File: src/rtl/bpr_line_interpol_if.sv
// bpr_line_interpol_if: input pixel stream with ready, plus the aligned output pixel stream
interface bpr_line_interpol_if #(
  parameter int PIX_W = 15
);
  logic             s_valid;
  logic             s_ready;
  logic             s_sof;
  logic             s_sol;
  logic             s_eol;
  logic             s_bad;
  logic [PIX_W-1:0] s_pix;
  logic             m_valid;
  logic             m_sol;
  logic             m_eol;
  logic             m_fixed;
  logic             m_unfixed;
  logic [PIX_W-1:0] m_pix;
  modport master (
    output s_valid, s_sof, s_sol, s_eol, s_bad, s_pix,
    input  s_ready, m_valid, m_sol, m_eol, m_fixed, m_unfixed, m_pix
  );
  modport slave (
    input  s_valid, s_sof, s_sol, s_eol, s_bad, s_pix,
    output s_ready, m_valid, m_sol, m_eol, m_fixed, m_unfixed, m_pix
  );
endinterface

File: src/rtl/bpr_line_interpol.sv
// bpr_line_interpol: streaming 3-tap line interpolator; replaces bad pixels from good neighbours
// or applies a (1,2,1)/4 kernel, with per-frame replacement count and protocol error flag
module bpr_line_interpol #(
  parameter int PIX_W = 15,
  parameter int CNT_W = 20
) (
  input  logic               clk,
  input  logic               arstn,
  input  logic               cen,
  input  logic [1:0]         mode,
  bpr_line_interpol_if.slave io,
  output logic [CNT_W-1:0]   bad_cnt,
  output logic               err_proto
);
  typedef enum logic [1:0] {EMPTY, HOLD, FLUSH} state_t;
  state_t           state, state_nx;
  logic [PIX_W-1:0] l_val, c_val, lv, rv, pix_o;
  logic             l_bad, l_pres, c_bad, c_sol, c_eol;
  logic [1:0]       line_mode;
  logic [CNT_W-1:0] count;
  logic             xfer, emit, r_pres, new_sol, gl, gr, rep, cnt_inc;
  logic [PIX_W:0]   sum_lr;
  logic [PIX_W+1:0] sum_k;
  always_comb begin
    xfer     = io.s_valid & io.s_ready & cen;
    emit     = cen & ((state == FLUSH) | ((state == HOLD) & xfer));
    r_pres   = (state == HOLD) & ~io.s_sol;
    new_sol  = xfer & ((state == EMPTY) | io.s_sol);
    state_nx = (state == FLUSH) ? EMPTY : xfer ? (io.s_eol ? FLUSH : HOLD) : state;
    gl       = l_pres & ~l_bad;
    gr       = r_pres & ~io.s_bad;
    lv       = l_pres ? l_val : c_val;
    rv       = r_pres ? io.s_pix : c_val;
    sum_lr   = {1'b0, l_val} + {1'b0, io.s_pix};
    sum_k    = {2'b0, lv} + {1'b0, c_val, 1'b0} + {2'b0, rv};
    rep      = (line_mode == 2'd1) & c_bad;
    pix_o    = (line_mode == 2'd2) ? sum_k[PIX_W+1:2] :
               !rep      ? c_val :
               (gl & gr) ? sum_lr[PIX_W:1] :
               gl        ? l_val :
               gr        ? io.s_pix : c_val;
    cnt_inc  = emit & rep;
  end
  always_ff @(posedge clk or negedge arstn) begin
    if (!arstn) begin
      state        <= EMPTY;
      io.s_ready   <= 1'b1;
      io.m_valid   <= 1'b0;
      io.m_pix     <= '0;
      io.m_sol     <= 1'b0;
      io.m_eol     <= 1'b0;
      io.m_fixed   <= 1'b0;
      io.m_unfixed <= 1'b0;
      l_val        <= '0;
      l_bad        <= 1'b0;
      l_pres       <= 1'b0;
      c_val        <= '0;
      c_bad        <= 1'b0;
      c_sol        <= 1'b0;
      c_eol        <= 1'b0;
      line_mode    <= 2'd0;
      count        <= '0;
      bad_cnt      <= '0;
      err_proto    <= 1'b0;
    end else if (cen) begin
      state      <= state_nx;
      io.s_ready <= state_nx != FLUSH;
      io.m_valid <= emit;
      if (emit) begin
        io.m_pix     <= pix_o;
        io.m_sol     <= c_sol;
        io.m_eol     <= c_eol;
        io.m_fixed   <= rep & (gl | gr);
        io.m_unfixed <= rep & ~(gl | gr);
      end
      if (xfer) begin
        l_val  <= c_val;
        l_bad  <= c_bad;
        l_pres <= r_pres;
        c_val  <= io.s_pix;
        c_bad  <= io.s_bad;
        c_sol  <= (state == EMPTY) | io.s_sol;
        c_eol  <= io.s_eol;
      end
      if (new_sol) line_mode <= mode;
      // a line must open with SOL and must not be reopened before its EOL
      if (xfer & ((state == EMPTY) ? ~io.s_sol : io.s_sol)) err_proto <= 1'b1;
      if (xfer & io.s_sof) begin
        bad_cnt <= count;
        count   <= {{(CNT_W-1){1'b0}}, cnt_inc};
      end else if (cnt_inc & ~&count) begin
        count <= count + 1'b1;
      end
    end
  end
endmodule
File: src/flat_wrapper.sv
// flat-port wrapper written by rule: the top's interface ports become plain ports
module bpr_line_interpol_flat 
#(
  parameter int PIX_W = 15,
  parameter int CNT_W = 20
)
  (clk, arstn, cen, mode, bad_cnt, err_proto, io_s_valid, io_s_sof, io_s_sol, io_s_eol, io_s_bad, io_s_pix, io_s_ready, io_m_valid, io_m_sol, io_m_eol, io_m_fixed, io_m_unfixed, io_m_pix);
  bpr_line_interpol_if #(.PIX_W(PIX_W)) io_i ();
  input  logic clk;
  input  logic arstn;
  input  logic cen;
  input  logic [1:0] mode;
  output logic [CNT_W-1:0] bad_cnt;
  output logic err_proto;
  input wire logic [$bits(io_i.s_valid)-1:0] io_s_valid;
  input wire logic [$bits(io_i.s_sof)-1:0] io_s_sof;
  input wire logic [$bits(io_i.s_sol)-1:0] io_s_sol;
  input wire logic [$bits(io_i.s_eol)-1:0] io_s_eol;
  input wire logic [$bits(io_i.s_bad)-1:0] io_s_bad;
  input wire logic [$bits(io_i.s_pix)-1:0] io_s_pix;
  output wire logic [$bits(io_i.s_ready)-1:0] io_s_ready;
  output wire logic [$bits(io_i.m_valid)-1:0] io_m_valid;
  output wire logic [$bits(io_i.m_sol)-1:0] io_m_sol;
  output wire logic [$bits(io_i.m_eol)-1:0] io_m_eol;
  output wire logic [$bits(io_i.m_fixed)-1:0] io_m_fixed;
  output wire logic [$bits(io_i.m_unfixed)-1:0] io_m_unfixed;
  output wire logic [$bits(io_i.m_pix)-1:0] io_m_pix;
  assign io_i.s_valid = io_s_valid;
  assign io_i.s_sof = io_s_sof;
  assign io_i.s_sol = io_s_sol;
  assign io_i.s_eol = io_s_eol;
  assign io_i.s_bad = io_s_bad;
  assign io_i.s_pix = io_s_pix;
  assign io_s_ready = io_i.s_ready;
  assign io_m_valid = io_i.m_valid;
  assign io_m_sol = io_i.m_sol;
  assign io_m_eol = io_i.m_eol;
  assign io_m_fixed = io_i.m_fixed;
  assign io_m_unfixed = io_i.m_unfixed;
  assign io_m_pix = io_i.m_pix;
  bpr_line_interpol #(.PIX_W(PIX_W), .CNT_W(CNT_W)) u_core (.clk(clk), .arstn(arstn), .cen(cen), .mode(mode), .io(io_i), .bad_cnt(bad_cnt), .err_proto(err_proto));
endmodule
File: config.mk
export PLATFORM = asap7
export DESIGN_NAME = bpr_line_interpol_flat
export DESIGN_NICKNAME = d
export VERILOG_FILES = /design/src/rtl/bpr_line_interpol_if.sv /design/src/rtl/bpr_line_interpol.sv /design/src/flat_wrapper.sv
export SDC_FILE = /design/constraint.sdc
export NUM_CORES = 1
export LEC_CHECK = 0
export BUFFER_PORTS_ARGS = -buffer_cell BUFx2_ASAP7_75t_R
export CAP_MARGIN = 20
export CORE_MARGIN = 0.5
export CORE_UTILIZATION = 60
export CORNER = WC
export DETAILED_ROUTE_END_ITERATION = 6
export GPL_ROUTABILITY_DRIVEN = 1
export GPL_TIMING_DRIVEN = 0
export PLACE_DENSITY_LB_ADDON = 0.08
export SLEW_MARGIN = 20
export SYNTH_ARGS = -nofsm -noshare
export SYNTH_HDL_FRONTEND = slang
export SYNTH_SLANG_ARGS = --single-unit
File: constraint.sdc
# times in ps, capacitances in fF
create_clock -name clk -period 1500 [get_ports clk]
set_clock_uncertainty 5 [all_clocks]
set_input_delay 300 -clock clk [delete_from_list [all_inputs] [get_ports clk]]
set_output_delay 300 -clock clk [all_outputs]
set_load 1 [all_outputs]
File: asap7_excerpts/config.mk
# Some lines of asap7/config.mk
# A value set with ?= is a default, which the design's own settings replace.
export DONT_USE_CELLS          = *x1p*_ASAP7* *xp*_ASAP7*
export DONT_USE_CELLS          += SDF* ICG*
export IO_PLACER_H             ?= M4
export IO_PLACER_V             ?= M5
export PLACE_DENSITY ?= 0.60
export MIN_ROUTING_LAYER       ?= M2
export MIN_CLK_ROUTING_LAYER   ?= M4
export MAX_ROUTING_LAYER       ?= M7
File: asap7_excerpts/tech.lef
# Some lines of asap7/lef/asap7_tech_1x_201209.lef
LAYER M1
  TYPE ROUTING ;
  DIRECTION VERTICAL ;
  PITCH 0.036 ;
  WIDTH 0.018 ;
END M1
LAYER M2
  TYPE ROUTING ;
  DIRECTION HORIZONTAL ;
  WIDTH 0.018 ;
  PITCH 0.045 0.036 ;
END M2
LAYER M3
  TYPE ROUTING ;
  DIRECTION VERTICAL ;
  PITCH 0.036 ;
  WIDTH 0.018 ;
END M3
LAYER M4
  TYPE ROUTING ;
  DIRECTION HORIZONTAL ;
  PITCH 0.048 ;
  WIDTH 0.024 ;
END M4
LAYER M5
  TYPE ROUTING ;
  DIRECTION VERTICAL ;
  PITCH 0.048 ;
  WIDTH 0.024 ;
END M5
LAYER M6
  TYPE ROUTING ;
  DIRECTION HORIZONTAL ;
  PITCH 0.064 ;
  WIDTH 0.032 ;
END M6
LAYER M7
  TYPE ROUTING ;
  DIRECTION VERTICAL ;
  PITCH 0.064 ;
  WIDTH 0.032 ;
  TYPE ROUTING ;
  DIRECTION VERTICAL ;
END M7
# Some lines of asap7/lef/asap7sc7p5t_28_R_1x_220121a.lef
SITE asap7sc7p5t
  CLASS CORE ;
  SIZE 0.054 BY 0.270 ;
END asap7sc7p5t
File: asap7_excerpts/setRC.tcl
# Some lines of asap7/setRC.tcl
# kohm/um and fF/um, for estimates until the routed wires are extracted.
set_layer_rc -layer M2 -resistance 4.62311E-02 -capacitance 1.84542E-01
set_layer_rc -layer M3 -resistance 3.63251E-02 -capacitance 1.53955E-01
set_layer_rc -layer M4 -resistance 2.03083E-02 -capacitance 1.89434E-01
set_layer_rc -layer M5 -resistance 1.93005E-02 -capacitance 1.71593E-01
set_layer_rc -layer M6 -resistance 1.18619E-02 -capacitance 1.76146E-01
set_layer_rc -layer M7 -resistance 1.25311E-02 -capacitance 1.47030E-01
set_wire_rc -signal -resistance 3.23151E-02 -capacitance 1.73323E-01
set_wire_rc -clock -resistance 5.13971E-02 -capacitance 1.44549E-01
File: asap7_excerpts/cells.lib
/* An excerpt, not the whole library; the values are those that the flow read. Cells: for some kinds
   of gate, the type with the most total area after synthesis of the first run. Some cells of the
   worst setup path after layout of the first run are included. Delay tables are given for some arcs
   of that path, cut to the rows and columns near its slews and loads. Of an arc's conditions, only
   those that set its delay on the path are kept. Further tables are examples, with their first few
   index points only. Units and nominal conditions, the same in each file, are given once.
   Everything else is left out. */
/* asap7/lib/NLDM/asap7sc7p5t_AO_RVT_SS_nldm_211120.lib.gz */
library (asap7sc7p5t_AO_RVT_SS_nldm_211120) {
  delay_model : table_lookup;
  capacitive_load_unit (1,ff);
  leakage_power_unit : "1pW";
  time_unit : "1ps";
  voltage_unit : "1V";
  nom_temperature : 100;
  nom_voltage : 0.63;
  operating_conditions (PVT_0P63V_100C) {
    process : 1;
    temperature : 100;
    voltage : 0.63;
  }
  lu_table_template (delay_template_7x7_x1) {
    variable_1 : input_net_transition;
    variable_2 : total_output_net_capacitance;
  }
  cell (AO21x1_ASAP7_75t_R) {
    area : 0.08748;
    pin (Y) {
      direction : output;
      function : "(A1 * A2) + (B)";
      timing () {
        related_pin : "B";
        timing_sense : positive_unate;
        timing_type : combinational;
        when : "(!A1 * A2)";
        cell_rise (delay_template_7x7_x1) {
          index_1 ("20, 40, 80");
          index_2 ("0.72, 1.44");
          values ( \
            "25.0036, 29.9268", \
            "30.6768, 35.6699", \
            "38.6171, 43.681" \
          );
        }
      }
    }
    pin (A1) {
      direction : input;
      capacitance : 0.514506;
      rise_capacitance : 0.514506;
      fall_capacitance : 0.50706;
    }
    pin (A2) {
      direction : input;
      capacitance : 0.528252;
      rise_capacitance : 0.528014;
      fall_capacitance : 0.528252;
    }
    pin (B) {
      direction : input;
      capacitance : 0.529141;
      rise_capacitance : 0.525341;
      fall_capacitance : 0.529141;
    }
  }
}
/* asap7/lib/NLDM/asap7sc7p5t_INVBUF_RVT_SS_nldm_220122.lib.gz */
library (asap7sc7p5t_INVBUF_RVT_SS_nldm_211120) {
  lu_table_template (delay_template_7x7_x1) {
    variable_1 : input_net_transition;
    variable_2 : total_output_net_capacitance;
  }
  cell (BUFx2_ASAP7_75t_R) {
    area : 0.0729;
    pin (Y) {
      direction : output;
      function : "A";
      timing () {
        related_pin : "A";
        timing_sense : positive_unate;
        timing_type : combinational;
        cell_fall (delay_template_7x7_x1) {
          index_1 ("5, 10");
          index_2 ("1.44, 2.88, 5.76");
          values ( \
            "27.6902, 32.3373, 40.2369", \
            "29.3422, 33.9744, 41.8852" \
          );
        }
      }
    }
    pin (A) {
      direction : input;
      capacitance : 0.5065;
      rise_capacitance : 0.5065;
      fall_capacitance : 0.506375;
    }
  }
  cell (INVx1_ASAP7_75t_R) {
    area : 0.04374;
    pin (Y) {
      direction : output;
      function : "!A";
      timing () {
        related_pin : "A";
        timing_sense : negative_unate;
        timing_type : combinational;
        cell_rise (delay_template_7x7_x1) {
          index_1 ("10, 20, 40, 80, 160");
          index_2 ("0.72, 1.44, 2.88");
          values ( \
            "11.7055, 16.4251, 25.6911", \
            "15.21, 20.0288, 29.3156", \
            "20.1677, 26.8262, 36.9058", \
            "26.7299, 36.0015, 49.924", \
            "35.0102, 47.861, 67.3146" \
          );
        }
      }
    }
    pin (A) {
      direction : input;
      capacitance : 0.578766;
      rise_capacitance : 0.578766;
      fall_capacitance : 0.578112;
    }
  }
}
/* asap7/lib/NLDM/asap7sc7p5t_OA_RVT_SS_nldm_211120.lib.gz */
library (asap7sc7p5t_OA_RVT_SS_nldm_211120) {
  cell (OA21x2_ASAP7_75t_R) {
    area : 0.10206;
    leakage_power () {
      value : 2495.68;
    }
    pin (Y) {
      direction : output;
      function : "(A1 * B) + (A2 * B)";
    }
    pin (A1) {
      direction : input;
      capacitance : 0.513005;
      rise_capacitance : 0.508331;
      fall_capacitance : 0.513005;
    }
    pin (A2) {
      direction : input;
      capacitance : 0.542924;
      rise_capacitance : 0.542924;
      fall_capacitance : 0.542145;
    }
    pin (B) {
      direction : input;
      capacitance : 0.531608;
      rise_capacitance : 0.531608;
      fall_capacitance : 0.525547;
    }
  }
}
/* asap7/lib/NLDM/asap7sc7p5t_SEQ_RVT_SS_nldm_220123.lib */
library (asap7sc7p5t_SEQ_RVT_SS_nldm_220123) {
  power_lut_template (passive_power_template_7x1) {
    variable_1 : input_transition_time;
  }
  cell (DFFASRHQNx1_ASAP7_75t_R) {
    area : 0.37908;
    leakage_power () {
      value : 4004.39;
    }
    pin (QN) {
      direction : output;
      function : "IQN";
    }
    pin (CLK) {
      direction : input;
      capacitance : 0.433982;
      rise_capacitance : 0.433982;
      fall_capacitance : 0.433396;
      internal_power () {
        when : "(!D * !RESETN * !SETN * !QN)";
        rise_power (passive_power_template_7x1) {
          index_1 ("5, 10, 20");
          values ( \
            "0.212268, 0.210696, 0.208206" \
          );
        }
      }
    }
    pin (D) {
      direction : input;
      capacitance : 0.527811;
      rise_capacitance : 0.527811;
      fall_capacitance : 0.521693;
    }
    pin (RESETN) {
      direction : input;
      capacitance : 0.704025;
      rise_capacitance : 0.704025;
      fall_capacitance : 0.701066;
    }
    pin (SETN) {
      direction : input;
      capacitance : 1.02641;
      rise_capacitance : 1.02641;
      fall_capacitance : 1.0259;
    }
    ff (IQN,IQNN) {
      clear : "!SETN";
      clocked_on : "CLK";
      next_state : "!D";
      preset : "!RESETN";
    }
  }
}
/* asap7/lib/NLDM/asap7sc7p5t_SIMPLE_RVT_SS_nldm_211120.lib.gz */
library (asap7sc7p5t_SIMPLE_RVT_SS_nldm_211120) {
  lu_table_template (delay_template_7x7_x1) {
    variable_1 : input_net_transition;
    variable_2 : total_output_net_capacitance;
  }
  cell (AND3x1_ASAP7_75t_R) {
    area : 0.08748;
    pin (Y) {
      direction : output;
      function : "(A * B * C)";
      timing () {
        related_pin : "C";
        timing_sense : positive_unate;
        timing_type : combinational;
        cell_rise (delay_template_7x7_x1) {
          index_1 ("20, 40");
          index_2 ("2.88, 5.76, 11.52");
          values ( \
            "53.571, 72.5493, 109.565", \
            "57.3482, 76.3289, 113.352" \
          );
        }
      }
    }
    pin (A) {
      direction : input;
      capacitance : 0.548668;
      rise_capacitance : 0.547046;
      fall_capacitance : 0.548668;
    }
    pin (B) {
      direction : input;
      capacitance : 0.511133;
      rise_capacitance : 0.511133;
      fall_capacitance : 0.501984;
    }
    pin (C) {
      direction : input;
      capacitance : 0.510343;
      rise_capacitance : 0.510343;
      fall_capacitance : 0.499426;
    }
  }
  cell (FAx1_ASAP7_75t_R) {
    area : 0.20412;
    pin (CON) {
      direction : output;
      function : "(!A * !B) + (!A * !CI) + (!B * !CI)";
      timing () {
        related_pin : "B";
        timing_sense : negative_unate;
        timing_type : combinational;
        when : "(A * !CI)";
        cell_fall (delay_template_7x7_x1) {
          index_1 ("20, 40");
          index_2 ("2.88, 5.76");
          values ( \
            "46.5615, 71.9122", \
            "53.4669, 78.4952" \
          );
        }
      }
    }
    pin (SN) {
      direction : output;
      function : "(A * B * !CI) + (A * !B * CI) + (!A * B * CI) + (!A * !B * !CI)";
    }
    pin (A) {
      direction : input;
      capacitance : 1.68142;
      rise_capacitance : 1.68142;
      fall_capacitance : 1.67812;
    }
    pin (B) {
      direction : input;
      capacitance : 1.83977;
      rise_capacitance : 1.83875;
      fall_capacitance : 1.83977;
    }
    pin (CI) {
      direction : input;
      capacitance : 1.3961;
      rise_capacitance : 1.3915;
      fall_capacitance : 1.3961;
    }
  }
  cell (NAND2x1_ASAP7_75t_R) {
    area : 0.08748;
    leakage_power () {
      value : 1019.9;
    }
    pin (Y) {
      direction : output;
      function : "(!A) + (!B)";
    }
    pin (A) {
      direction : input;
      capacitance : 0.924899;
      rise_capacitance : 0.924899;
      fall_capacitance : 0.89242;
    }
    pin (B) {
      direction : input;
      capacitance : 0.924444;
      rise_capacitance : 0.924352;
      fall_capacitance : 0.924444;
    }
  }
  cell (XNOR2x2_ASAP7_75t_R) {
    area : 0.16038;
    pin (Y) {
      direction : output;
      function : "(A * B) + (!A * !B)";
      timing () {
        related_pin : "B";
        timing_sense : positive_unate;
        timing_type : combinational;
        when : "A";
        cell_fall (delay_template_7x7_x1) {
          index_1 ("10, 20, 40");
          index_2 ("1.44, 2.88, 5.76");
          values ( \
            "41.0996, 46.6549, 55.6724", \
            "43.4133, 48.9818, 57.9701", \
            "48.033, 53.5825, 62.5335" \
          );
        }
      }
    }
    pin (A) {
      direction : input;
      capacitance : 0.902191;
      rise_capacitance : 0.901377;
      fall_capacitance : 0.902191;
    }
    pin (B) {
      direction : input;
      capacitance : 0.858791;
      rise_capacitance : 0.858791;
      fall_capacitance : 0.773648;
    }
  }
}
==> Cells and area after synthesis of the first run, for the excerpt's cell types <==
{ "synth_cell_usage": {"columns": ["lib_cell", "count", "area_um2"], "rows": [
  ["DFFASRHQNx1", 101, 38.287],
  ["NAND2x1", 87, 7.611],
  ["OA21x2", 67, 6.838],
  ["AO21x1", 76, 6.648],
  ["XNOR2x2", 33, 5.293],
  ["INVx1", 105, 4.593],
  ["AND3x1", 40, 3.499],
  ["FAx1", 17, 3.470],
  ["BUFx2", 40, 2.916],
  ["types not in the excerpt (33)", 273, 31.828],
  ["all cells", 839, 110.983]
]} }

==> Slew, load and delay along the final worst setup path of the first run <==
Loads are pin plus wire capacitance. Wire resistance can move a delay away from a plain table lookup.
{ "layout_path_start": {"path_type": "input-to-reg", "input_arrival_ps": 300.0} }
{ "layout_path_arcs": {"columns": ["lib_cell", "pins", "edge_in_out", "wire_delay_in_ps", "input_transition_ps", "load_fF", "arc_delay_ps"], "rows": [
  ["BUFx2", "A to Y", "fall to fall", 0.0, 0.1, 1.95, 27.7],
  ["INVx1", "A to Y", "fall to rise", 0.2, 17.7, 1.74, 21.0],
  ["AND3x1", "C to Y", "rise to rise", 0.1, 30.1, 3.36, 58.3],
  ["BUFx2", "A to Y", "rise to rise", 0.7, 59.0, 8.47, 64.0],
  ["BUFx2", "A to Y", "rise to rise", 1.1, 70.1, 12.25, 78.8],
  ["BUFx2", "A to Y", "rise to rise", 4.1, 98.7, 8.42, 73.4],
  ["AO21x1", "A2 to Y", "rise to rise", 2.4, 69.4, 1.94, 49.0],
  ["FAx1", "B to CON", "rise to fall", 0.1, 35.7, 3.38, 56.2],
  ["FAx1", "CON to SN", "fall to rise", 0.0, 86.1, 0.78, 37.8],
  ["AO21x1", "B to Y", "rise to rise", 0.1, 63.4, 0.49, 33.7],
  ["AO221x1", "C to Y", "rise to rise", 0.0, 17.4, 0.82, 30.5],
  ["BUFx2", "A to Y", "rise to rise", 0.1, 23.0, 3.51, 38.2],
  ["FAx1", "CI to CON", "rise to fall", 0.3, 31.5, 1.73, 37.9],
  ["INVx1", "A to Y", "fall to rise", 0.1, 86.7, 0.94, 30.3],
  ["MAJx2", "C to Y", "rise to rise", 0.1, 36.5, 1.56, 42.2],
  ["AO21x1", "A2 to Y", "rise to rise", 0.1, 25.1, 2.88, 45.3],
  ["AOI211x1", "A1 to Y", "rise to fall", 0.4, 48.2, 1.53, 38.5],
  ["AO211x2", "B to Y", "fall to fall", 0.1, 48.1, 1.58, 45.6],
  ["AO221x1", "B1 to Y", "fall to fall", 0.1, 18.0, 2.05, 53.5],
  ["AO222x2", "B1 to Y", "fall to fall", 0.3, 33.6, 0.46, 64.7],
  ["OA211x2", "B to Y", "fall to fall", 0.0, 22.3, 0.84, 55.8],
  ["XNOR2x2", "B to Y", "fall to fall", 0.0, 23.3, 0.82, 41.8],
  ["AOI221x1", "B2 to Y", "fall to rise", 0.1, 15.5, 0.72, 22.5]
]} }
{ "layout_capture": {"arrival_ps": 1357.2, "t_required_ps": 1559.2, "setup_slack_ps": 202.0} }

==> results of run 1 <==
[layout make-up]
cell class	count	area share (%)
Multi-Input combinational cell	589	51.4
Clock inverter	5	0.753
Buffer	43	2.62
Tie cell	101	3.51
Tap cell	100	2.32
Sequential cell	101	30.4
Clock buffer	11	0.927
Timing Repair Buffer	66	4.37
Inverter	105	3.65
[synthesized netlist by cell type, types with 4 or more instances]
cell           n  share of area (%)
INVx1        105                4.1
AND4x1         4               0.37
FAx1          17                3.1
XNOR2x2       33                4.8
AND2x2        46                3.6
OA21x2        67                6.2
OR4x1          6               0.55
AO221x1       21                2.8
OA31x2         4               0.79
NOR2x1        21                1.7
OAI21x1       20                2.1
XOR2x2        18                2.6
DFFASRHQNx1  101                 34
AO22x1         7               0.83
OA211x2       19                2.0
OR2x2         18                1.4
MAJx2         17                2.0
BUFx2         40                2.6
OR3x1         21                1.7
NAND2x1       87                6.9
AO21x1        76                6.0
AND3x1        40                3.2
AOI21x1       16                1.7
[kinds of logic after synthesis]
family	share of synthesized area [%]
DFF	34.5
buffers and inverters	7.11
and+or+nand+nor	20.7
adders and majority gates	5.14
other	0.0394
AOI/OAI and AO/OA	25.2
xor gates and xnor gates	7.37
[sequential cells by signal, indices dropped and copies added (netlist names), 2 cells and up]
signal and flops:
u_core.line_mode 2, u_core.c_val 15, u_core.io.m_pix 15, u_core.bad_cnt 20, u_core.count 20, u_core.state 2, u_core.l_val 15
[cells in the final DEF (no fill, tap or decap), drive strengths merged, types with 3 or more instances in the layout]
cell       instances
BUF              120
INV              108
DFFASRHQN        101
TIEHI            101
NAND2             87
AO21              76
OA21              67
AND2              47
AND3              40
XNOR2             33
OR3               23
NOR2              21
AO221             21
OAI21             20
OA211             19
OR2               19
XOR2              18
MAJ               17
FA                17
AOI21             16
OR4                9
AO22               7
OA31               4
AND4               4
AOI211             3
AO222              3
OR5                3
[worst max-delay path: cells and delay by family]
family                   cells  cell delay [ps]
adder cells (fa/ha/maj)      3              174
AND/OR/NAND/NOR              1               58
buffers and inverters        7              333
AO/OA/AOI/OAI               10              439
XOR/XNOR                     1               42
[final timing paths]
path,from,end,slack [ps],depth (start not counted)
worst max-delay path,io_s_sol,u_core.io.m_pix[13]$_DFFE_PN0P_,202,22
worst min-delay path,u_core.io.m_pix[4]$_DFFE_PN0P_,u_core.io.m_pix[4]$_DFFE_PN0P_,77,1
worst max register to register,u_core.state[0]$_DFFE_PN0P_,u_core.io.m_pix[13]$_DFFE_PN0P_,289,21
worst min register to register,u_core.io.m_pix[4]$_DFFE_PN0P_,u_core.io.m_pix[4]$_DFFE_PN0P_,77,1
max in group asynchronous,arstn,u_core.io.s_ready$_DFFE_PN1P_,1193,2
min in group asynchronous,arstn,u_core.bad_cnt[7]$_DFFE_PN0P_,180,1
[where the power goes]
group	internal (W)	switching, W
Combinational	0.000132	0.000115
Sequential	0.0000754	0.0000132
Clock	0.0000126	0.0000226
[metal layers]
metal,wire length (um),up-vias,global-route usage (%)
M1,-,3064,-
M2,839,4673,34.4
M3,1260,604,30.4
M4,299,74,2.28
M5,60,0,3.07
M6,0,0,0
M7,0,-,0
[metrics by stage]
step	setup slack [ps]	total power, W
3_5_place_dp	108	0.000336
3_3_place_gp	116	0.000333
4_1_cts	216	0.000370
2_1_floorplan	250	0.000299
5_1_grt	186	0.000385
6_report	202	0.000372
==> summary.txt, run 1 <==
STA
  • Count of final setup violators: 0
  • RSZ-0062 raised after global routing: no
  • Hold violation total from the final report: 0
  • Final worst-path cycle share: 86.5%
  • Actual transition at the worst max-transition pin: between 200 and 250 ps
  • Achievable frequency: between 700 and 800 MHz
  • Crit path time final: 1298 ps
  • Post-route worst hold slack: about 77 ps
  • Headroom to the max-slew limit: around a quarter
  • Count of pins over their slew limit: 0
  • Fin Setup TNS: 0 ps

Floorplan
  • Initial Utilization: between 60 and 70%
  • Core box area: 183 um^2
  • Count of standard-cell rows: 50
  • # IOs: between 60 and 70
  • Chip height: roughly 15 um
  • Die area: about 210 um^2
  • Width of the die: 14.6 um

Drt
  • Via count: about 8,400
  • DRT Wirelength: ~2.5 mm
  • Per-cell via count in the routed design: approximately 7.5
  • DRC violation count after routing: 0
  • DRC violation total after the first TritonRoute iteration: approximately 180
  • Wire length per cell: ~2.2 um
  • Remaining antenna violation count: 0
  • Initial DRT Pass Iterations: 4

Worst setup path
  • Critical path fanouts, max: 10
  • Kind of critical path: in2reg
  • Data required time of the worst path: 1559 ps
  • Crit start category: primary input
  • List of cells traversed by the critical path: BUFx2, INVx1, AND3x1, BUFx2, BUFx2, BUFx2, AO21x1, FAx1, AO21x1, AO221x1, BUFx2, FAx1, INVx1, MAJx2, AO21x1, AOI211x1, AO211x2, AO221x1, AO222x2, OA211x2, XNOR2x2, AOI221x1
  • Crit end category: flop
  • Crit-path slowest cell: FAx1
  • Peak per-stage delay on the critical path: 94 ps
  • Most prevalent standard cell on the critical path: BUFx2
  • Arrival time reported for the critical path endpoint: between 1000 and 1500 ps

Pwr
  • Worst-case vdd ir drop: roughly 0.00087 V
  • Power per standard cell area: 2960 nW/um^2
  • Leakage dissipation: approximately 1200 nW

CTS
  • Clock Root Buffer: BUFx4
  • Insertion delay of the later-clocked pin in the worst-skew pair: about 100 ps
  • CTS tree: done
  • Buffers inserted during post-CTS setup optimization: 0
  • Number of clock sinks seen by CTS: around 100
  • Post-cts repair resize count: 0
  • Clock-pin slew on the worst setup and hold paths: ~45 ps
  • Hold buffer count at cts: 0
  • Maximum clock path buffer count: 2
  • Number of H-tree levels: 3
  • Number of clock buffers inserted by TritonCTS: 9

Final layout
  • Area growth from synthesis to layout: 13.4%
  • Filler Cell Count: between 1,000 and 1,500
  • Diodes inserted: 0
  • Non-filler instance count after layout: approximately 1,100
  • Finished Core Util: approximately 69%
  • Final Net Count: 1,058
  • Area of the multi-input gates: 64.8 um^2
  • Total area of sequential cells: about 38 um^2
  • Design area: 126 um^2
  • Ratio of cells with drive above 1 in the final layout: a little over a third

Logic synthesis
  • Synth cell types: 42
  • Avg Synthesized Cell Area: about 0.13 um^2
  • Flip-flop and latch count after synthesis: between 100 and 150
  • Prevailing post-synth register cell: DFFASRHQNx1
  • Post-Synthesis Cells: 839
  • YS warnings: 1
  • Sequential fraction of the synthesis area: between 30% and 40%
  • Fraction of synthesis flops using an asynchronous set or reset pin: between 90% and 100%
  • Area of the mapped netlist: roughly 110 um^2

Global route
  • Via count of the first global-routing pass: 7,508
  • Pin count of the biggest net entering global routing: 46
  • Global-route wire length before repair: roughly 3.8 mm
  • Tot GR Track Use: between 10% and 20%
  • Grt total ovfl: 0

Placement
  • Area of placed instances: between 100 and 150 um^2
  • Count of input and output buffers: between 60 and 70
  • Placed cell count: 1,103
  • Half-perimeter wire length after detailed placement: approximately 1.9 mm
  • GP Congestion: between 0.5 and 0.6

Run status
  • Result of the run: finished, final reports clean

Worst hold path
  • Tightest Hold Check Type: reg2reg

Run
  • Number of max-cap violations: 0
No activity file was read; power rests on OpenSTA's default activity.
==> run 2, diff against run 1 <==
- MAX_ROUTING_LAYER: not set -> M5
==> run 2 against run 1 <==
Via count decreased by 0.27%. Critical path depth stayed put. Global-route usage is 4.3 points higher. Clock power hardly changed. Power hardly changed.
==> summary.txt, run 2 (synthesis results as in run 1) <==
CTS
  • CTS tree: done (unchanged)
  • Number of clock buffers inserted by TritonCTS: 9 (unchanged)
  • Clock-pin slew on the worst setup and hold paths: 46 ps (was 45 ps)
  • Number of clock sinks seen by CTS: 101 (unchanged)
  • Number of H-tree levels: 3 (unchanged)
  • Insertion delay of the later-clocked pin in the worst-skew pair: 101 ps (was 100 ps)
  • Maximum clock path buffer count: 2 (unchanged)
  • Clock Root Buffer: BUFx4 (unchanged)
  • Buffers inserted during post-CTS setup optimization: 0 (unchanged)
  • Hold buffer count at cts: 0 (unchanged)
  • Post-cts repair resize count: 0 (unchanged)

Placement
  • Half-perimeter wire length after detailed placement: 1.89 mm (unchanged)
  • GP Congestion: 0.663 (was 0.586)
  • Area of placed instances: 124 um^2 (unchanged)
  • Count of input and output buffers: 62 (unchanged)

STA
  • Fin Setup TNS: 0 ps (unchanged)
  • RSZ-0062 raised after global routing: no (unchanged)
  • Count of final setup violators: 0 (unchanged)
  • Actual transition at the worst max-transition pin: 241 ps (was 240 ps)
  • Hold violation total from the final report: 0 (unchanged)
  • Crit path time final: 1299 ps (was 1298 ps)
  • Achievable frequency: 770 MHz (about the same)
  • Final worst-path cycle share: 86.6% (was 86.5%)
  • Count of pins over their slew limit: 0 (unchanged)
  • Headroom to the max-slew limit: 24.5% (was 25.1%)

Worst setup path
  • Kind of critical path: in2reg (unchanged)
  • Count of buffering cells on the critical path with inverters included: 7 (unchanged)
  • List of cells traversed by the critical path: BUFx2, INVx1, AND3x1, BUFx2, BUFx2, BUFx2, AO21x1, FAx1, AO21x1, AO221x1, BUFx2, FAx1, INVx1, MAJx2, AO21x1, AOI211x1, AO211x2, AO221x1, AO222x2, OA211x2, XNOR2x2, AOI221x1 (unchanged)
  • Most prevalent standard cell on the critical path: BUFx2 (unchanged)
  • Crit start category: primary input (unchanged)
  • Arrival time reported for the critical path endpoint: 1358 ps (was 1357 ps)
  • Cell class contributing the biggest share of worst-path delay: compound AO/OA/AOI/OAI gates (unchanged)
  • Crit-path slowest cell: FAx1 (unchanged)
  • Peak per-stage delay on the critical path: 94 ps (about the same)
  • Critical path fanouts, max: 10 (unchanged)
  • Data required time of the worst path: 1559 ps (about the same)
  • Crit end category: flop (unchanged)

Final layout
  • Area growth from synthesis to layout: 13.4% (unchanged)
  • Finished Core Util: 68.8% (unchanged)
  • Area of the multi-input gates: 64.8 um^2 (unchanged)
  • Final Net Count: 1,058 (unchanged)
  • Design area: 126 um^2 (unchanged)
  • Diodes inserted: 0 (unchanged)
  • Highest-count cells in the layout ignoring fill and taps: 105 x INVx1, 104 x BUFx2, 101 x DFFASRHQNx1, 101 x TIEHIx1, 87 x NAND2x1 (unchanged)
  • Registers with the most flip-flops: u_core.bad_cnt: 20 flops, u_core.count: 20 flops (unchanged)
  • Ratio of cells with drive above 1 in the final layout: 35.8% (unchanged)
  • Most frequent standard cell in the layout excluding fill and tap cells: INVx1 (unchanged)
  • Filler Cell Count: 1,008 (unchanged)
  • Total area of sequential cells: 38.3 um^2 (unchanged)

Global route
  • Grt total ovfl: 0 (unchanged)
  • Global-route wire length before repair: 3.85 mm (was 3.84 mm)
  • Tot GR Track Use: 18.8% (was 14.4%)
  • Top Usage Layer GRT: M2 (unchanged)
  • Pin count of the biggest net entering global routing: 46 (unchanged)
  • M2 GRT Util: 34.7% (was 34.4%)
  • Via count of the first global-routing pass: 7,496 (was 7,508)
  • Global Route M3 Usage: 30.3% (was 30.4%)
  • M4 usage in global routing: 2.10% (was 2.28%)

Run
  • Number of max-cap violations: 0 (unchanged)

Pwr
  • Worst-case vdd ir drop: 0.000874 V (about the same)
  • Power per standard cell area: 2960 nW/um^2 (about the same)
  • Post-layout total power: 0.000372 W (about the same)
  • Leakage dissipation: 1190 nW (unchanged)

Floorplan
  • # IOs: 67 (unchanged)
  • Chip height: 14.6 um (unchanged)
  • Core box area: 183 um^2 (unchanged)
  • Width of the die: 14.6 um (unchanged)
  • Initial Utilization: 60.7% (unchanged)
  • Die area: 213 um^2 (unchanged)
  • Count of standard-cell rows: 50 (unchanged)

Drt
  • Per-cell via count in the routed design: 7.49 (was 7.51)
  • Remaining antenna violation count: 0 (unchanged)
  • DRC violation total after the first TritonRoute iteration: 220 (was 182)
  • Initial DRT Pass Iterations: 4 (unchanged)
  • DRT Wirelength: 2.47 mm (was 2.46 mm)
  • Wire length per cell: 2.20 um (about the same)
  • DRC violation count after routing: 0 (unchanged)
  • Via count: 8,392 (was 8,415)

Run status
  • Result of the run: finished, final reports clean (unchanged)

Worst hold path
  • Tightest Hold Check Type: reg2reg (unchanged)
[run 2: cell counts in the layout (fill, tap and decap cells not counted)]
Identical to the previous run, type by type.
[run 2: stage by stage]
stage	instances	hold slack, ps	setup WS (ps)
6_report	1121	77.3	201
4_1_cts	1119	76.9	216
2_1_floorplan	939	74.0	250
5_1_grt	1121	79.8	186
3_5_place_dp	1103	77.8	108
3_3_place_gp	1101	78.0	116
[run 2: final timing paths]
path	startpoint	endpoint	slack [ps]	cells after the start
max	io_s_sol	u_core.io.m_pix[13]$_DFFE_PN0P_	201	22
min in group asynchronous	arstn	u_core.bad_cnt[7]$_DFFE_PN0P_	180	1
max reg2reg	u_core.state[0]$_DFFE_PN0P_	u_core.io.m_pix[13]$_DFFE_PN0P_	288	21
max in group asynchronous	arstn	u_core.io.s_ready$_DFFE_PN1P_	1192	2
min reg2reg	u_core.io.m_pix[4]$_DFFE_PN0P_	u_core.io.m_pix[4]$_DFFE_PN0P_	77	1
min	u_core.io.m_pix[4]$_DFFE_PN0P_	u_core.io.m_pix[4]$_DFFE_PN0P_	77	1
[run 2: cell type report]
type | count | share of cell area [%]
timing repair buffer | 66 | 4.37
clock inverter | 5 | 0.753
multi-input combinational | 589 | 51.4
inverter | 105 | 3.65
clock buffer | 11 | 0.927
buffer | 43 | 2.62
tap | 100 | 2.32
sequential | 101 | 30.4
tie | 101 | 3.51
[run 2: routing by layer]
| metal | wire length (um) | up-vias |
|---|---|---|
| M1 | - | 3064 |
| M2 | 843 | 4651 |
| M3 | 1250 | 602 |
| M4 | 303 | 75 |
| M5 | 63 | 0 |
| M6 | 0 | 0 |
| M7 | 0 | - |
[run 2: report_power, final]
| group | total (W) | leakage, nW | internal, W | switching (W) |
|---|---|---|---|---|
| Combinational | 0.000248 | 923 | 0.000132 | 0.000115 |
| Sequential | 0.0000888 | 237 | 0.0000754 | 0.0000132 |
| Clock | 0.0000355 | 27.7 | 0.0000126 | 0.0000229 |
==> run 3, diff against run 2 <==
- CORE_ASPECT_RATIO: not set -> 2
- clock period: 1500 -> 1380 ps (I/O delays scaled with it)
==> run 3 against run 2 <==
Sequential power up 8.6%. Clock-buffer cell count down 1. Global-route usage up 0.54 points. Sequential share of layout area down 0.27 points. Routed wire length up 3.8%. Power up 9.8%. Die area up 0.76%. Setup slack worse by 110 ps. Highest routed layer unchanged.
==> summary.txt, run 3 (synthesis results as in run 1) <==
CTS
  • Post-cts repair resize count: 0 (unchanged)
  • Hold buffer count at cts: 0 (unchanged)
  • Maximum clock path buffer count: 2 (unchanged)
  • Buffers inserted during post-CTS setup optimization: 0 (unchanged)
  • Number of clock sinks seen by CTS: 101 (unchanged)
  • Number of H-tree levels: 3 (unchanged)
  • Clock Root Buffer: BUFx4 (unchanged)
  • Number of clock buffers inserted by TritonCTS: 9 (unchanged)
  • Insertion delay of the later-clocked pin in the worst-skew pair: 103 ps (was 101 ps)
  • CTS tree: done (unchanged)
  • Clock-pin slew on the worst setup and hold paths: 52 ps (was 46 ps)

Final layout
  • Area of the multi-input gates: 64.8 um^2 (unchanged)
  • Area growth from synthesis to layout: 14.5% (was 13.4%)
  • Total area of sequential cells: 38.3 um^2 (unchanged)
  • Filler Cell Count: 1,041 (was 1,008)
  • Highest-count cells in the layout ignoring fill and taps: 106 x BUFx2, 105 x INVx1, 101 x DFFASRHQNx1, 101 x TIEHIx1, 87 x NAND2x1 (was 105 x INVx1, 104 x BUFx2, 101 x DFFASRHQNx1, 101 x TIEHIx1, 87 x NAND2x1)
  • Final Net Count: 1,060 (was 1,058)
  • Most frequent standard cell in the layout excluding fill and tap cells: BUFx2 (was INVx1)
  • Diodes inserted: 0 (unchanged)
  • Ratio of cells with drive above 1 in the final layout: 36.0% (was 35.8%)
  • Registers with the most flip-flops: u_core.bad_cnt: 20 flops, u_core.count: 20 flops (unchanged)
  • Design area: 127 um^2 (was 126 um^2)

Worst setup path
  • Arrival time reported for the critical path endpoint: 1349 ps (was 1358 ps)
  • Kind of critical path: in2reg (unchanged)
  • Crit start category: primary input (unchanged)
  • Crit path depth: 22 (unchanged)
  • Data required time of the worst path: 1444 ps (was 1559 ps)
  • Cell class contributing the biggest share of worst-path delay: compound AO/OA/AOI/OAI gates (unchanged)
  • Critical path fanouts, max: 10 (unchanged)
  • Worst r2r path cells: 21 (unchanged)
  • Crit-path slowest cell: FAx1 (unchanged)
  • List of cells traversed by the critical path: BUFx2, INVx1, AND3x1, BUFx2, BUFx2, BUFx2, AO21x1, FAx1, AO21x1, AO221x1, BUFx2, FAx1, INVx1, MAJx2, AO21x1, AOI211x1, AO211x2, AO221x1, AO222x2, OA211x2, XNOR2x2, AOI221x1 (unchanged)
  • Crit end category: flop (unchanged)
  • Peak per-stage delay on the critical path: 96 ps (was 94 ps)
  • Most prevalent standard cell on the critical path: BUFx2 (unchanged)
  • Count of buffering cells on the critical path with inverters included: 7 (unchanged)

Placement
  • Half-perimeter wire length after detailed placement: 1.95 mm (was 1.89 mm)
  • Area of placed instances: 125 um^2 (was 124 um^2)
  • Count of input and output buffers: 62 (unchanged)
  • GP Congestion: 0.708 (was 0.663)

Drt
  • Remaining antenna violation count: 0 (unchanged)
  • DRT Wirelength: 2.56 mm (was 2.47 mm)
  • DRC violation total after the first TritonRoute iteration: 245 (was 220)
  • Initial DRT Pass Iterations: 4 (unchanged)
  • Via count: 8,455 (was 8,392)
  • Wire length per cell: 2.20 um (about the same)
  • Per-cell via count in the routed design: 7.26 (was 7.49)
  • DRC violation count after routing: 0 (unchanged)

STA
  • Headroom to the max-slew limit: 23.8% (was 24.5%)
  • RSZ-0062 raised after global routing: no (unchanged)
  • Actual transition at the worst max-transition pin: 244 ps (was 241 ps)
  • Final worst-path cycle share: ~93%
  • Hold violation total from the final report: 0 (unchanged)
  • Crit path time final: between 1000 and 1500 ps
  • Count of pins over their slew limit: 0 (unchanged)
  • Achievable frequency: a little under 800 MHz
  • Count of final setup violators: 0 (unchanged)

Global route
  • Pin count of the biggest net entering global routing: 45 (was 46)
  • Grt total ovfl: 0 (unchanged)
  • Tot GR Track Use: 19.3% (was 18.8%)
  • Global-route wire length before repair: 3.95 mm (was 3.85 mm)
  • Via count of the first global-routing pass: 7,688 (was 7,496)

Pwr
  • Proportion of power drawn by flip-flops and latches: 23.6% (was 23.9%)
  • Switch Pwr: 0.000169 W (was 0.000151 W)
  • Power per standard cell area: 3220 nW/um^2 (was 2960 nW/um^2)
  • Leakage dissipation: 1190 nW (about the same)
  • Switching fraction of total power: 41.4% (was 40.6%)
  • Int Power: 0.000239 W (was 0.000220 W)
  • Post-layout total power: 0.000409 W (was 0.000372 W)
  • Worst-case vdd ir drop: 0.00134 V (was 0.000874 V)
  • Combinational group share of total power: 67.0% (was 66.6%)
  • Clk network pwr share: 9.4% (was 9.5%)

Floorplan
  • Core box area: 183 um^2 (about the same)
  • Width of the die: 10.6 um (was 14.6 um)
  • Die area: 215 um^2 (was 213 um^2)
  • Chip height: 20.2 um (was 14.6 um)
  • Initial Utilization: 60.6% (was 60.7%)
  • # IOs: 67 (unchanged)
  • Count of standard-cell rows: 71 (was 50)

Run status
  • Result of the run: finished, final reports clean (unchanged)

Worst hold path
  • Tightest Hold Check Type: reg2reg (unchanged)
  • Hold Path Cell Cnt: 1 (unchanged)

Run
  • Number of max-cap violations: 0 (unchanged)
[run 3: final timing paths]
path                                                 from                         endpoint  slack [ps]
max reg2reg                   u_core.state[0]$_DFFE_PN0P_  u_core.io.m_pix[13]$_DFFE_PN0P_         157
min reg2reg                u_core.io.m_pix[3]$_DFFE_PN0P_   u_core.io.m_pix[3]$_DFFE_PN0P_          77
max in group asynchronous                           arstn    u_core.io.s_ready$_DFFE_PN1P_        1057
min in group asynchronous                           arstn    u_core.bad_cnt[2]$_DFFE_PN0P_         153
max                                              io_s_sol  u_core.io.m_pix[13]$_DFFE_PN0P_          95
min                        u_core.io.m_pix[3]$_DFFE_PN0P_   u_core.io.m_pix[3]$_DFFE_PN0P_          77
[run 3: power groups by stage]
stage               clock [W]  combinational, W  sequential (W)
floorplan                   0          0.000229       0.0000957
global placement            0          0.000266       0.0000981
detailed placement          0          0.000270       0.0000982
CTS                 0.0000387          0.000271       0.0000963
global route        0.0000405          0.000284       0.0000975
finish              0.0000385          0.000274       0.0000964
[run 3: worst reg2reg max path, delay by kind of cell (launching register included)]
| kind | cells | stage delay [ps] |
|---|---|---|
| buf+inv | 6 | 330 |
| flops | 1 | 124 |
| xor+xnor | 1 | 42 |
| compound gates | 10 | 457 |
| simple gates | 1 | 59 |
| fa+ha+maj | 3 | 177 |
[run 3: through the flow]
stage | std cells | utilization (%) | setup WS [ps] | hold slack, ps | setup TNS [ps]
2_1_floorplan | 939 | - | 154 | 74.0 | 0
3_3_place_gp | 1143 | 67.7 | 7.46 | 77.7 | 0
3_5_place_dp | 1145 | 68.1 | -5.20 | 77.8 | -5.20
4_1_cts | 1161 | 69.2 | 105 | 77.0 | 0
5_1_grt | 1165 | 69.3 | 71.4 | 78.5 | 0
6_report | 1165 | 69.3 | 95.0 | 76.8 | 0
[run 3: area by class of cell]
class	count	share of cell area [%]
multi-input cells	589	51.0
clock inverters	6	0.700
inverters	105	3.62
tie cells	101	3.48
clock buffers	10	0.781
flip-flops and latches	101	30.1
plain buffers	43	2.59
repair buffers	68	4.44
well taps	142	3.26
[run 3: metal layers]
layer  GRT usage, %  wire [um]
M7                -          0
M6                -          0
M5             4.11         85
M4             1.89        264
M3             32.9       1390
M2             33.0        823
